**config.mk**
```make
export PLATFORM = asap7
export DESIGN_NAME = pushbutton_conditioner
export DESIGN_NICKNAME = d
export VERILOG_FILES = /design/src/rtl/pushbutton_conditioner.sv
export SDC_FILE = /design/constraint.sdc
export NUM_CORES = 1
export LEC_CHECK = 0
export ABC_CLOCK_PERIOD_IN_PS = 290
export BUFFER_PORTS_ARGS = -buffer_cell BUFx2_ASAP7_75t_R
export CORE_ASPECT_RATIO = 1.75
export CORE_MARGIN = 0.5
export CORE_UTILIZATION = 30
export CORNER = BC
export CTS_CLUSTER_SIZE = 10
export DETAILED_ROUTE_END_ITERATION = 8
export PLACE_DENSITY = 0.55
export SLEW_MARGIN = 40
export SYNTH_ARGS = -nofsm -noshare
export SYNTH_HDL_FRONTEND = slang
export SYNTH_SLANG_ARGS = --single-unit
```
**constraint.sdc**
```tcl
# times in ps, capacitances in fF
create_clock -name clock -period 290 [get_ports clock]
set_clock_uncertainty 10 [all_clocks]
set_input_delay 43.5 -clock clock [delete_from_list [all_inputs] [get_ports clock]]
set_output_delay 43.5 -clock clock [all_outputs]
set_load 2 [all_outputs]
```
**src/rtl/pushbutton_conditioner.sv**
```systemverilog
// Pushbutton conditioner: 2-flop synchroniser feeding a debounce/hold FSM.
// Produces a debounced level, one-cycle press/release/long-press strobes and a short-press count.
module pushbutton_conditioner #(
    parameter logic ACTIVE_LEVEL      = 1'b0,
    parameter int   DEBOUNCE_CYCLES   = 1_330_000,
    parameter int   LONG_PRESS_CYCLES = 133_000_000,
    parameter int   CNT_W             = 32
) (
    input  logic       clock,
    input  logic       reset_n,
    input  logic       button_raw,
    output logic       pressed,
    output logic       press_pulse,
    output logic       release_pulse,
    output logic       long_press_pulse,
    output logic [7:0] press_count
);

    typedef enum logic [2:0] {
        IDLE,
        PRESS_QUAL,
        HELD,
        LONG_HELD,
        REL_QUAL
    } state_t;

    localparam logic [CNT_W-1:0] QMAX = CNT_W'(DEBOUNCE_CYCLES - 1);
    localparam logic [CNT_W-1:0] HMAX = CNT_W'(LONG_PRESS_CYCLES - 1);
    localparam logic [CNT_W-1:0] ONE  = CNT_W'(1);

    state_t           r_state;
    logic             r_sync1;
    logic             r_sync2;
    logic [CNT_W-1:0] r_qcnt;
    logic [CNT_W-1:0] r_hcnt;
    logic             r_long_flag;
    logic             r_pressed;
    logic             r_press_pulse;
    logic             r_release_pulse;
    logic             r_long_pulse;
    logic [7:0]       r_count;
    logic             w_act;

    assign w_act = (r_sync2 == ACTIVE_LEVEL);

    always_ff @(posedge clock) begin
        if (!reset_n) begin
            r_sync1         <= ~ACTIVE_LEVEL;
            r_sync2         <= ~ACTIVE_LEVEL;
            r_state         <= IDLE;
            r_qcnt          <= '0;
            r_hcnt          <= '0;
            r_long_flag     <= 1'b0;
            r_pressed       <= 1'b0;
            r_press_pulse   <= 1'b0;
            r_release_pulse <= 1'b0;
            r_long_pulse    <= 1'b0;
            r_count         <= 8'd0;
        end else begin
            r_sync1         <= button_raw;
            r_sync2         <= r_sync1;
            r_press_pulse   <= 1'b0;
            r_release_pulse <= 1'b0;
            r_long_pulse    <= 1'b0;
            case (r_state)
                IDLE: begin
                    if (w_act) begin
                        r_state <= PRESS_QUAL;
                        r_qcnt  <= ONE;
                    end
                end
                PRESS_QUAL: begin
                    if (!w_act) begin
                        r_state <= IDLE;
                    end else if (r_qcnt == QMAX) begin
                        r_state       <= HELD;
                        r_pressed     <= 1'b1;
                        r_press_pulse <= 1'b1;
                        r_hcnt        <= '0;
                    end else begin
                        r_qcnt <= r_qcnt + ONE;
                    end
                end
                HELD: begin
                    r_hcnt <= r_hcnt + ONE;
                    if (!w_act) begin
                        r_state <= REL_QUAL;
                        r_qcnt  <= ONE;
                    end else if (r_hcnt >= HMAX) begin
                        // >= so a hold counter frozen past the mark still fires on resume
                        r_state      <= LONG_HELD;
                        r_long_pulse <= 1'b1;
                        r_long_flag  <= 1'b1;
                    end
                end
                LONG_HELD: begin
                    if (!w_act) begin
                        r_state <= REL_QUAL;
                        r_qcnt  <= ONE;
                    end
                end
                REL_QUAL: begin
                    if (w_act) begin
                        r_state <= r_long_flag ? LONG_HELD : HELD;
                    end else if (r_qcnt == QMAX) begin
                        r_state         <= IDLE;
                        r_pressed       <= 1'b0;
                        r_release_pulse <= 1'b1;
                        r_long_flag     <= 1'b0;
                        if (!r_long_flag) begin
                            r_count <= r_count + 8'd1;
                        end
                    end else begin
                        r_qcnt <= r_qcnt + ONE;
                    end
                end
                default: r_state <= IDLE;
            endcase
        end
    end

    assign pressed          = r_pressed;
    assign press_pulse      = r_press_pulse;
    assign release_pulse    = r_release_pulse;
    assign long_press_pulse = r_long_pulse;
    assign press_count      = r_count;

endmodule

```
==> metrics.yaml, run 1 <==
flow_run:
  drv_cap: 0
timing:
  period_minus_slack_ps: 271.6
  fin_setup_tns_ps: 0
  clock.fmax_ghz: 3.681
  rsz0062_at_grt: "false"
  hold_viol: 0
  setup_violations: 0
  drv_slew: 0
  worstMarginPinSlew_ps: 84.07
  fin_hold_ws_ps: 8.733
  slew_headroom_pct: 73.73
  period_share_pct: 93.67
setup_path:
  critPathMaxFanout: 8
  crit_chain: "OR4x1, OR5x1, OR5x1, OR3x1, BUFx3, OR4x1, AOI211x1"
  startpoint_type: "flip-flop"
  critPathMaxStageDelay_ps: 44
  worst-setup-path-type: "reg2reg"
  cp-end-kind: "flip-flop"
  path_buf_inv: 1
  reg2regPathDepth: 7
  critical_path_required_ps: 318
  worstSetupEndpoint: "r_qcnt[26]$_SDFFE_PN0P_"
  cp-startpoint: "r_qcnt[2]$_SDFFE_PN0P_"
  cp.arrival_ps: 300
  cp_top_family: "simple AND/OR/NAND/NOR gates"
  crit_cells: 7
  reg2reg_slack_ps: 18
  r2r_start: "r_qcnt[2]$_SDFFE_PN0P_"
  r2r_end: "r_qcnt[26]$_SDFFE_PN0P_"
  crit_slowest_cell: "DFFHQNx1"
placed_design:
  place_inst: 642
  portBuffers: 14
  place.detailed.hpwl_um: 863
  place_congestion: 0.5331
  placed_area_sq_um: 66.69
pwr:
  power.leakage_nw: 43.79
  power.density_mw_per_mm2: 11580
  ir_worst_vdd_mv: 4.244
drt:
  vias: 4296
  drt_iter0_markers: 92
  wl_m4_um: 42
  m2_length_um: 414
  drc_errors: 0
  wl_m3_um: 670
  antenna_left: 0
  drtPass1Iterations: 3
  drt-total-wl_um: 1155
  avgRoutedWirePerCell_um: 1.753
  viasPerCell: 6.519
logic_synthesis:
  synth_seq_cells: 82
  synth_area_leader_cell: "DFFHQNx1"
  syn_inst: 489
  synth_top_area_share_pct: 39.06
  synthTopCellsByArea: "DFFHQNx1 39%, AND3x1 6.7%, OR3x1 5.6%, OA21x2 4.8%, INVx1 4.0%"
  synth_seq_area_share_pct: 39.06
  synth_top_flop_cell: "DFFHQNx1"
  syn-num-nets: 492
  syn_area_sq_um: 61.22
  yosysWarnings: 1
  synth_commonest_cells: "82 x DFFHQNx1, 56 x INVx1, 47 x AND3x1"
  synth_most_common_cell: "DFFHQNx1"
  synthDistinctLibCells: 34
  avgSynthCellArea_sq_um: 0.1252
  synthArstFlopShare_pct: 0
cells_and_area:
  layout-drive-gt1-share_pct: 29.75
  n_fill_cell: 989
  syn_to_final_growth_pct: 12.41
  n_antenna_cell: 0
  nNetsFinal: 519
  fin_cells: 659
  final_area_sq_um: 68.82
global_routing:
  gr-total-overflow: 0
  grt_pass1_vias: 4145
  grt_max_degree: 46
  track_usage_pct: 6.242
  grt_pass1_wl_um: 1881
floorplanning:
  chipHeight_um: 19.90
  die_area_sq_um: 234.7
  placementRows: 69
  coreArea_sq_um: 200.2
  die_w_um: 11.80
  io_pins: 15
  initial_core_util_pct: 30.58
clock_network:
  numCtsBuffers: 9
  cts_resized: 0
  cts.sinks: 82
  htreeDepth: 3
  cts_buffer_depth: 2
  clock_latency_ps: 50
  path_clk_slew_ps: 19
  cts_tree: "built"
  cts_root_buf: "BUFx4"
outcome:
  outcome: "completed"
min_path:
  min_from: "button_raw"
  min_path_type: "in2reg"
placed cells by master (no fill, tap or decap), types with 3 or more instances in the layout:
| cell type | instances |
|---|---|
| AND2x2 | 16 |
| AND3x1 | 47 |
| AND4x1 | 12 |
| AND5x1 | 4 |
| AO21x1 | 11 |
| AO32x1 | 3 |
| AOI21x1 | 6 |
| BUFx2 | 15 |
| BUFx3 | 21 |
| BUFx4 | 9 |
| DFFHQNx1 | 82 |
| INVx1 | 56 |
| NAND2x1 | 21 |
| NOR2x1 | 27 |
| OA211x2 | 21 |
| OA21x2 | 29 |
| OAI21x1 | 19 |
| OR2x2 | 17 |
| OR3x1 | 39 |
| OR4x1 | 20 |
| OR5x1 | 10 |
| XNOR2x2 | 6 |
| XOR2x2 | 4 |
per-layer routing:
layer	global-route usage [%]	up-vias	part of all wire [%]
M2	11.62	2373	36
M4	1.435	28	3.6
M3	14.73	118	58
M6	0	0	0
M7	0	-	0
M5	2.025	0	2.3
M1	-	1777	-
flip-flops by register name (all words and copies together) (netlist names):
signal and flops:
release_pulse 1, long_press_pulse 1, r_long_flag 1, press_count 8, r_sync1 1, r_qcnt 32, r_state 3, press_pulse 1
r_sync2 1, r_hcnt 32, pressed 1
worst register-to-register path: stages, from the launching register on:
cell      delay, ps
DFFHQNx1         44
OR4x1            31
OR5x1            39
OR5x1            34
OR3x1            37
BUFx3            25
OR4x1            31
AOI211x1         11
repair_timing:
action | CTS | global route
hold endpoints to repair | 1 | 0
setup buffers | 0 | 0
hold buffers | 1 | 0
metrics by stage:
step	util, %	setup WS (ps)	total power [W]
4_1_cts	34.37	17.67	0.0008023
6_report	34.37	18.36	0.0007970
3_3_place_gp	33.31	20.59	0.0004906
2_1_floorplan	-	12.11	0.0004828
3_5_place_dp	33.31	18.49	0.0004908
5_1_grt	34.37	10.05	0.0008146
where the power goes:
group	switching [W]	internal, W	total [W]	leakage, nW
logic	0.0000264	0.0000184	0.0000448	28.6
clock network	0.000163	0.000160	0.000323	1.72
registers	0.00000257	0.000427	0.000429	13.5
logic make-up (layout without fill, tap and decap cells):
| logic type | after synthesis | in the layout | share of synthesized area, % |
|---|---|---|---|
| buffers and inverters | 79 | 111 | 6.883 |
| DFF | 82 | 82 | 39.06 |
| AOI/OAI and AO/OA | 96 | 96 | 17.50 |
| xor gates and xnor gates | 11 | 11 | 2.905 |
| and+or+nand+nor | 221 | 221 | 33.65 |
worst min-delay path by stage:
stage                          to  slack, ps  cells after the start
4_1_cts        r_sync1$_SDFF_PN1_          7                      3
3_5_place_dp   r_sync2$_SDFF_PN1_         21                      1
2_1_floorplan  r_sync2$_SDFF_PN1_         20                      1
5_1_grt        r_sync1$_SDFF_PN1_          6                      3
6_report       r_sync1$_SDFF_PN1_          9                      3
3_3_place_gp   r_sync2$_SDFF_PN1_         21                      1
area by class of cell:
cell class              instances  area, sq um  area share (%)
inverters                      57        2.508           3.644
flip-flops and latches         82        23.91           34.75
clock inverters                 4       0.3499          0.5085
well taps                     138        4.024           5.847
multi-input cells             328        33.10           48.09
clock buffers                  12        1.706           2.479
repair buffers                 38        3.222           4.682
No activity file was read; power rests on OpenSTA's default activity.
==> run 2, diff against run 1 <==
ABC_AREA = 1   (was not set)
SKIP_CTS_REPAIR_TIMING = 1   (was not set)
==> run 2 against run 1 <==
Compared with the run above: worst setup slack improved by 0.26 ps; synthesized area up 40%; sequential share of layout area is 9.4 points lower; synthesized cell count up 51%; utilization decreased by 0.75 points.
==> metrics.yaml, run 2 <==
outcome:
  outcome: "completed"
cells_and_area:
  syn_to_final_growth_pct: 10.20
  layout-drive-gt1-share_pct: 21.05
  final_cell_mix: "110 x NAND2x1, 102 x NOR2x1, 89 x INVx1, 82 x DFFHQNx1, 56 x AOI21x1"
  fin_cells: 929
  nNetsFinal: 763
  final_area_sq_um: 94.48
  n_antenna_cell: 0
  n_fill_cell: 1387
  layout_commonest_cell: "NAND2x1"
setup_path:
  r2r_end: "r_qcnt[25]$_SDFFE_PN0P_"
  cp.arrival_ps: 294
  startpoint_type: "flip-flop"
  critPathMaxFanout: 6
  reg2regPathDepth: 12
  worst-setup-path-type: "reg2reg"
  r2r_start: "r_qcnt[4]$_SDFFE_PN0P_"
  cp-end-kind: "flip-flop"
  critical_path_required_ps: 312
  reg2reg_slack_ps: 19
logic_synthesis:
  synth_most_common_cell: "NAND2x1"
  synthArstFlopShare_pct: 0
  yosysWarnings: 1
  synth_top_area_share_pct: 27.89
  syn_area_sq_um: 85.73
  syn-num-nets: 742
  synthDistinctLibCells: 36
  synth_seq_cells: 82
  avgSynthCellArea_sq_um: 0.1160
  synth_area_leader_cell: "DFFHQNx1"
  syn_inst: 739
  synth_top_flop_cell: "DFFHQNx1"
  synth_commonest_cells: "110 x NAND2x1, 102 x NOR2x1, 89 x INVx1"
  synth_seq_area_share_pct: 27.89
  synthTopCellsByArea: "DFFHQNx1 28%, NAND2x1 11%, NOR2x1 10%, AOI21x1 7.6%, AND3x1 5.2%"
clock_network:
  path_clk_slew_ps: 14
  cts_tree: "built"
  htreeDepth: 3
  numCtsBuffers: 9
  cts.sinks: 82
  cts_root_buf: "BUFx8"
  clock_latency_ps: 44
  cts_buffer_depth: 2
placed_design:
  post-place-ws_ps: 22.82
  placed_area_sq_um: 91.10
  place_congestion: 0.5957
  place_inst: 913
  portBuffers: 14
  place.detailed.hpwl_um: 1467
drt:
  vias: 5740
  drt-total-wl_um: 1819
  viasPerCell: 6.179
  drtPass1Iterations: 3
  drt_iter0_markers: 59
  drc_errors: 0
  antenna_left: 0
  avgRoutedWirePerCell_um: 1.958
timing:
  drv_slew: 0
  period_minus_slack_ps: 271.4
  slew_headroom_pct: 72.71
  fin_setup_tns_ps: 0
  worstMarginPinSlew_ps: 87.33
  setup_violations: 0
  clock.fmax_ghz: 3.685
  fin_hold_ws_ps: 4.371
  period_share_pct: 93.58
  hold_viol: 0
  setup_slack_ps: 18.62
  rsz0062_at_grt: "false"
global_routing:
  grt_max_degree: 36
  gr-total-overflow: 0
  grt_pass1_vias: 5714
  track_usage_pct: 7.293
  grt_pass1_wl_um: 2871
flow_run:
  drv_cap: 0
pwr:
  p_seq_share_pct: 36.6
  ir_worst_vdd_mv: 4.835
  power.density_mw_per_mm2: 13420
  internal_power_w: 0.0008616
  power.leakage_nw: 57.67
  p_switching_w: 0.0004060
  switching_share_pct: 32.03
  comb_power_share_pct: 25.0
  pwr-share-clk_pct: 38.4
floorplanning:
  initial_core_util_pct: 30.51
  io_pins: 15
  die_w_um: 13.78
  chipHeight_um: 23.36
  die_area_sq_um: 321.9
  coreArea_sq_um: 281.0
  placementRows: 82
min_path:
  min_from: "button_raw"
  holdPathStages: 2
  min_path_type: "in2reg"
  holdPathEnd: "r_sync1$_SDFF_PN1_"
## run 2: cell count changes in the layout (fill, tap and decap cells not counted), moves of 18 or more
| cell | previous run | this run |
|---|---|---|
| AND2x2 | 16 | 38 |
| NAND3x1 | 2 | 20 |
| OAI21x1 | 19 | 38 |
| INVx1 | 56 | 89 |
| NAND2x1 | 21 | 110 |
| AOI21x1 | 6 | 56 |
| NOR2x1 | 27 | 102 |
| OR3x1 | 39 | 6 |
## run 2: kinds of logic after synthesis
kind of cell           count (synthesis)  share of synthesized area, %
flip-flops                            82                         27.89
AND/OR/NAND/NOR                      380                         42.57
buffers and inverters                123                         8.095
AO/OA/AOI/OAI                        137                         18.25
XOR/XNOR                              17                         3.197
## run 2: through the flow
stage,power [W],utilization [%]
after global placement,0.0007959,32.42
final,0.001268,33.63
after detailed placement,0.0007957,32.42
after floorplan,0.0007463,-
after global routing,0.001302,33.63
after CTS,0.001276,33.63
## run 2: critical path, stage by stage, from the launching register on
cell      delay, ps
DFFHQNx1         64
NOR2x2           23
NAND2x1          18
NOR2x1           18
NAND2x1          20
INVx1            13
NAND2x1          23
INVx2            15
NAND2x1          17
OAI21x1          10
NOR2x1            9
NAND2x1           8
AOI21x1           9
## run 2: power by group through the flow
| stage | logic (W) | clock network, W | registers [W] |
|---|---|---|---|
| final | 0.000317 | 0.000487 | 0.000463 |
| after global routing | 0.000332 | 0.000506 | 0.000464 |
| after CTS | 0.000319 | 0.000493 | 0.000464 |
| after detailed placement | 0.000318 | 0 | 0.000478 |
| after global placement | 0.000318 | 0 | 0.000478 |
| after floorplan | 0.000270 | 0 | 0.000476 |
## run 2: worst max-delay path by stage
stage,startpoint,endpoint,slack [ps]
3_5_place_dp,r_qcnt[4]$_SDFFE_PN0P_,r_qcnt[25]$_SDFFE_PN0P_,23
4_1_cts,r_qcnt[4]$_SDFFE_PN0P_,r_qcnt[25]$_SDFFE_PN0P_,20
3_3_place_gp,r_qcnt[4]$_SDFFE_PN0P_,r_qcnt[25]$_SDFFE_PN0P_,21
5_1_grt,r_qcnt[4]$_SDFFE_PN0P_,r_qcnt[25]$_SDFFE_PN0P_,10
6_report,r_qcnt[4]$_SDFFE_PN0P_,r_qcnt[25]$_SDFFE_PN0P_,19
2_1_floorplan,r_qcnt[18]$_SDFFE_PN0P_,r_qcnt[20]$_SDFFE_PN0P_,44
## run 2: layout make-up
type | count | area [sq um] | share of cell area [%]
multi-input combinational | 534 | 54.88 | 58.09
sequential | 82 | 23.91 | 25.31
tap | 164 | 4.782 | 5.062
inverter | 98 | 4.491 | 4.753
clock buffer | 14 | 3.193 | 3.380
timing repair buffer | 35 | 3.033 | 3.210
clock inverter | 2 | 0.1895 | 0.2006
## run 2: layer usage
layer / track usage [%] / routed length [um]
M2: 11.91 / 581
M3: 18.38 / 1114
M4: 1.452 / 49
M5: 3.022 / 74
M6: 0 / 0
M7: 0 / 0
==> run 3, diff against run 2 <==
CORE_UTILIZATION = 38   (was 30)
HOLD_SLACK_MARGIN = 3.0   (was not set)
PLACE_DENSITY = 0.64   (was 0.55)
==> run 3 against run 2 <==
Compared with the run above: sequential power hardly changed; final cell count down 2.0%; routed wire length down 4.8%; sequential cell count stayed put; critical path depth unchanged; critical endpoint unchanged; largest power group unchanged; via count shrank 0.61%; non-clock buffer count is 1 lower; register-to-register slack improved by 9 ps; cell area shrank 0.71%; clock power is 3% higher.
==> metrics.yaml, run 3 (synthesis gave the netlist of run 2 again) <==
outcome:
  outcome: "completed"
pwr:
  p_seq_share_pct: 36.1
  internal_power_w: 0.0008803
  switching_share_pct: 31.10
  power.density_mw_per_mm2: 13620
  ir_worst_vdd_mv: 7.423
  comb_power_share_pct: 24.7
  power.leakage_nw: 57.42
  pwr-share-clk_pct: 39.3
  p_switching_w: 0.0003974
  finalPower_w: 0.001278
timing:
  slew_headroom_pct: 62.59
  setup_slack_ps: 28.07
  clock.fmax_ghz: 3.818
  drv_slew: 0
  hold_viol: 0
  period_share_pct: 90.32
  period_minus_slack_ps: 261.9
  worstMarginPinSlew_ps: 119.7
  fin_hold_ws_ps: 7.717
  fin_setup_tns_ps: 0
  setup_violations: 0
  rsz0062_at_grt: "false"
drt:
  drtPass1Iterations: 3
  wl_m3_um: 1080
  viasPerCell: 6.269
  avgRoutedWirePerCell_um: 1.903
  wl_m4_um: 61
  drt_iter0_markers: 79
  drt-total-wl_um: 1732
  drc_errors: 0
  m2_length_um: 556
  vias: 5705
  antenna_left: 0
clock_network:
  clock_latency_ps: 51
  htreeDepth: 3
  numCtsBuffers: 9
  cts.sinks: 82
  cts_buffer_depth: 2
  path_clk_slew_ps: 21
  cts_root_buf: "BUFx4"
  cts_tree: "built"
cells_and_area:
  syn_to_final_growth_pct: 9.422
  final_cell_mix: "110 x NAND2x1, 102 x NOR2x1, 89 x INVx1, 82 x DFFHQNx1, 56 x AOI21x1"
  layout_commonest_cell: "NAND2x1"
  final_core_util_pct: 42.17
  n_fill_cell: 1180
  nNetsFinal: 762
  n_antenna_cell: 0
  regArea_sq_um: 23.91
  layout-drive-gt1-share_pct: 20.94
  multi_input_area_sq_um: 54.88
min_path:
  min_path_type: "in2reg"
  min_from: "button_raw"
  holdPathStages: 3
global_routing:
  grt_use_m2_pct: 14.68
  grt_pass1_vias: 5637
  grt_max_degree: 36
  gr-total-overflow: 0
  use_m4_pct: 2.067
  grt_busiest_layer: "M3"
  grt_pass1_wl_um: 2730
  m3_usage_pct: 22.00
  track_usage_pct: 8.673
floorplanning:
  initial_core_util_pct: 38.54
  io_pins: 15
  placementRows: 73
  chipHeight_um: 20.87
  die_area_sq_um: 257.8
  coreArea_sq_um: 222.4
  die_w_um: 12.35
placed_design:
  place.detailed.hpwl_um: 1372
  place_congestion: 0.5447
  portBuffers: 14
  post-place-ws_ps: 34.27
setup_path:
  reg2reg_slack_ps: 28
  cp.arrival_ps: 291
  critical_path_required_ps: 319
  crit_slowest_cell: "DFFHQNx1"
  crit_top_cell: "NAND2x1"
  worstSetupEndpoint: "r_qcnt[25]$_SDFFE_PN0P_"
  cp-startpoint: "r_qcnt[4]$_SDFFE_PN0P_"
  critPathMaxFanout: 6
  r2r_start: "r_qcnt[4]$_SDFFE_PN0P_"
  reg2regPathDepth: 12
  worst-setup-path-type: "reg2reg"
  crit_chain: "NOR2x2, NAND2x1, NOR2x1, NAND2x1, INVx1, NAND2x1, INVx2, NAND2x1, OAI21x1, NOR2x1, NAND2x1, AOI21x1"
  critPathMaxStageDelay_ps: 65
  startpoint_type: "flip-flop"
  cp-end-kind: "flip-flop"
  r2r_end: "r_qcnt[25]$_SDFFE_PN0P_"
flow_run:
  drv_cap: 0
[run 3: final cells by class]
class	count	area share [%]
multi-input combinational	534	58.50
clock buffer	16	3.684
timing repair buffer	34	3.000
sequential	82	25.49
inverter	98	4.787
tap	146	4.538
[run 3: per-stage QoR]
| step | cell area (sq um) | instances |
|---|---|---|
| after floorplan | 85.73 | 739 |
| after global placement | 90.28 | 893 |
| after detailed placement | 90.28 | 893 |
| after CTS | 93.73 | 909 |
| after global routing | 93.81 | 910 |
| final | 93.81 | 910 |
[run 3: worst max-delay path, delay by kind of cell (launching register included)]
kind | cells | cell delay [ps]
flip-flops | 1 | 65
buffers and inverters | 2 | 26
AO/OA/AOI/OAI | 2 | 19
AND/OR/NAND/NOR | 8 | 127
[run 3: worst min path at each step]
| stage | endpoint | slack [ps] |
|---|---|---|
| after floorplan | r_sync2$_SDFF_PN1_ | 20 |
| after CTS | r_sync1$_SDFF_PN1_ | -7 |
| final | r_sync1$_SDFF_PN1_ | 8 |
| after global routing | r_sync1$_SDFF_PN1_ | 4 |
| after detailed placement | r_sync2$_SDFF_PN1_ | 21 |
| after global placement | r_sync2$_SDFF_PN1_ | 21 |
[run 3: power by group through the flow]
stage / sequential [W] / combinational (W) / clock, W
3_5_place_dp: 0.000478 / 0.000315 / 0
3_3_place_gp: 0.000478 / 0.000316 / 0
6_report: 0.000461 / 0.000315 / 0.000502
2_1_floorplan: 0.000476 / 0.000270 / 0
5_1_grt: 0.000461 / 0.000327 / 0.000520
4_1_cts: 0.000461 / 0.000316 / 0.000507
[run 3: routing by layer]
| layer | vias up | share of wire [%] |
|---|---|---|
| M1 | 2412 | - |
| M2 | 3141 | 32 |
| M3 | 129 | 62 |
| M4 | 23 | 3.5 |
| M5 | 0 | 2.0 |
| M6 | 0 | 0 |
| M7 | - | 0 |
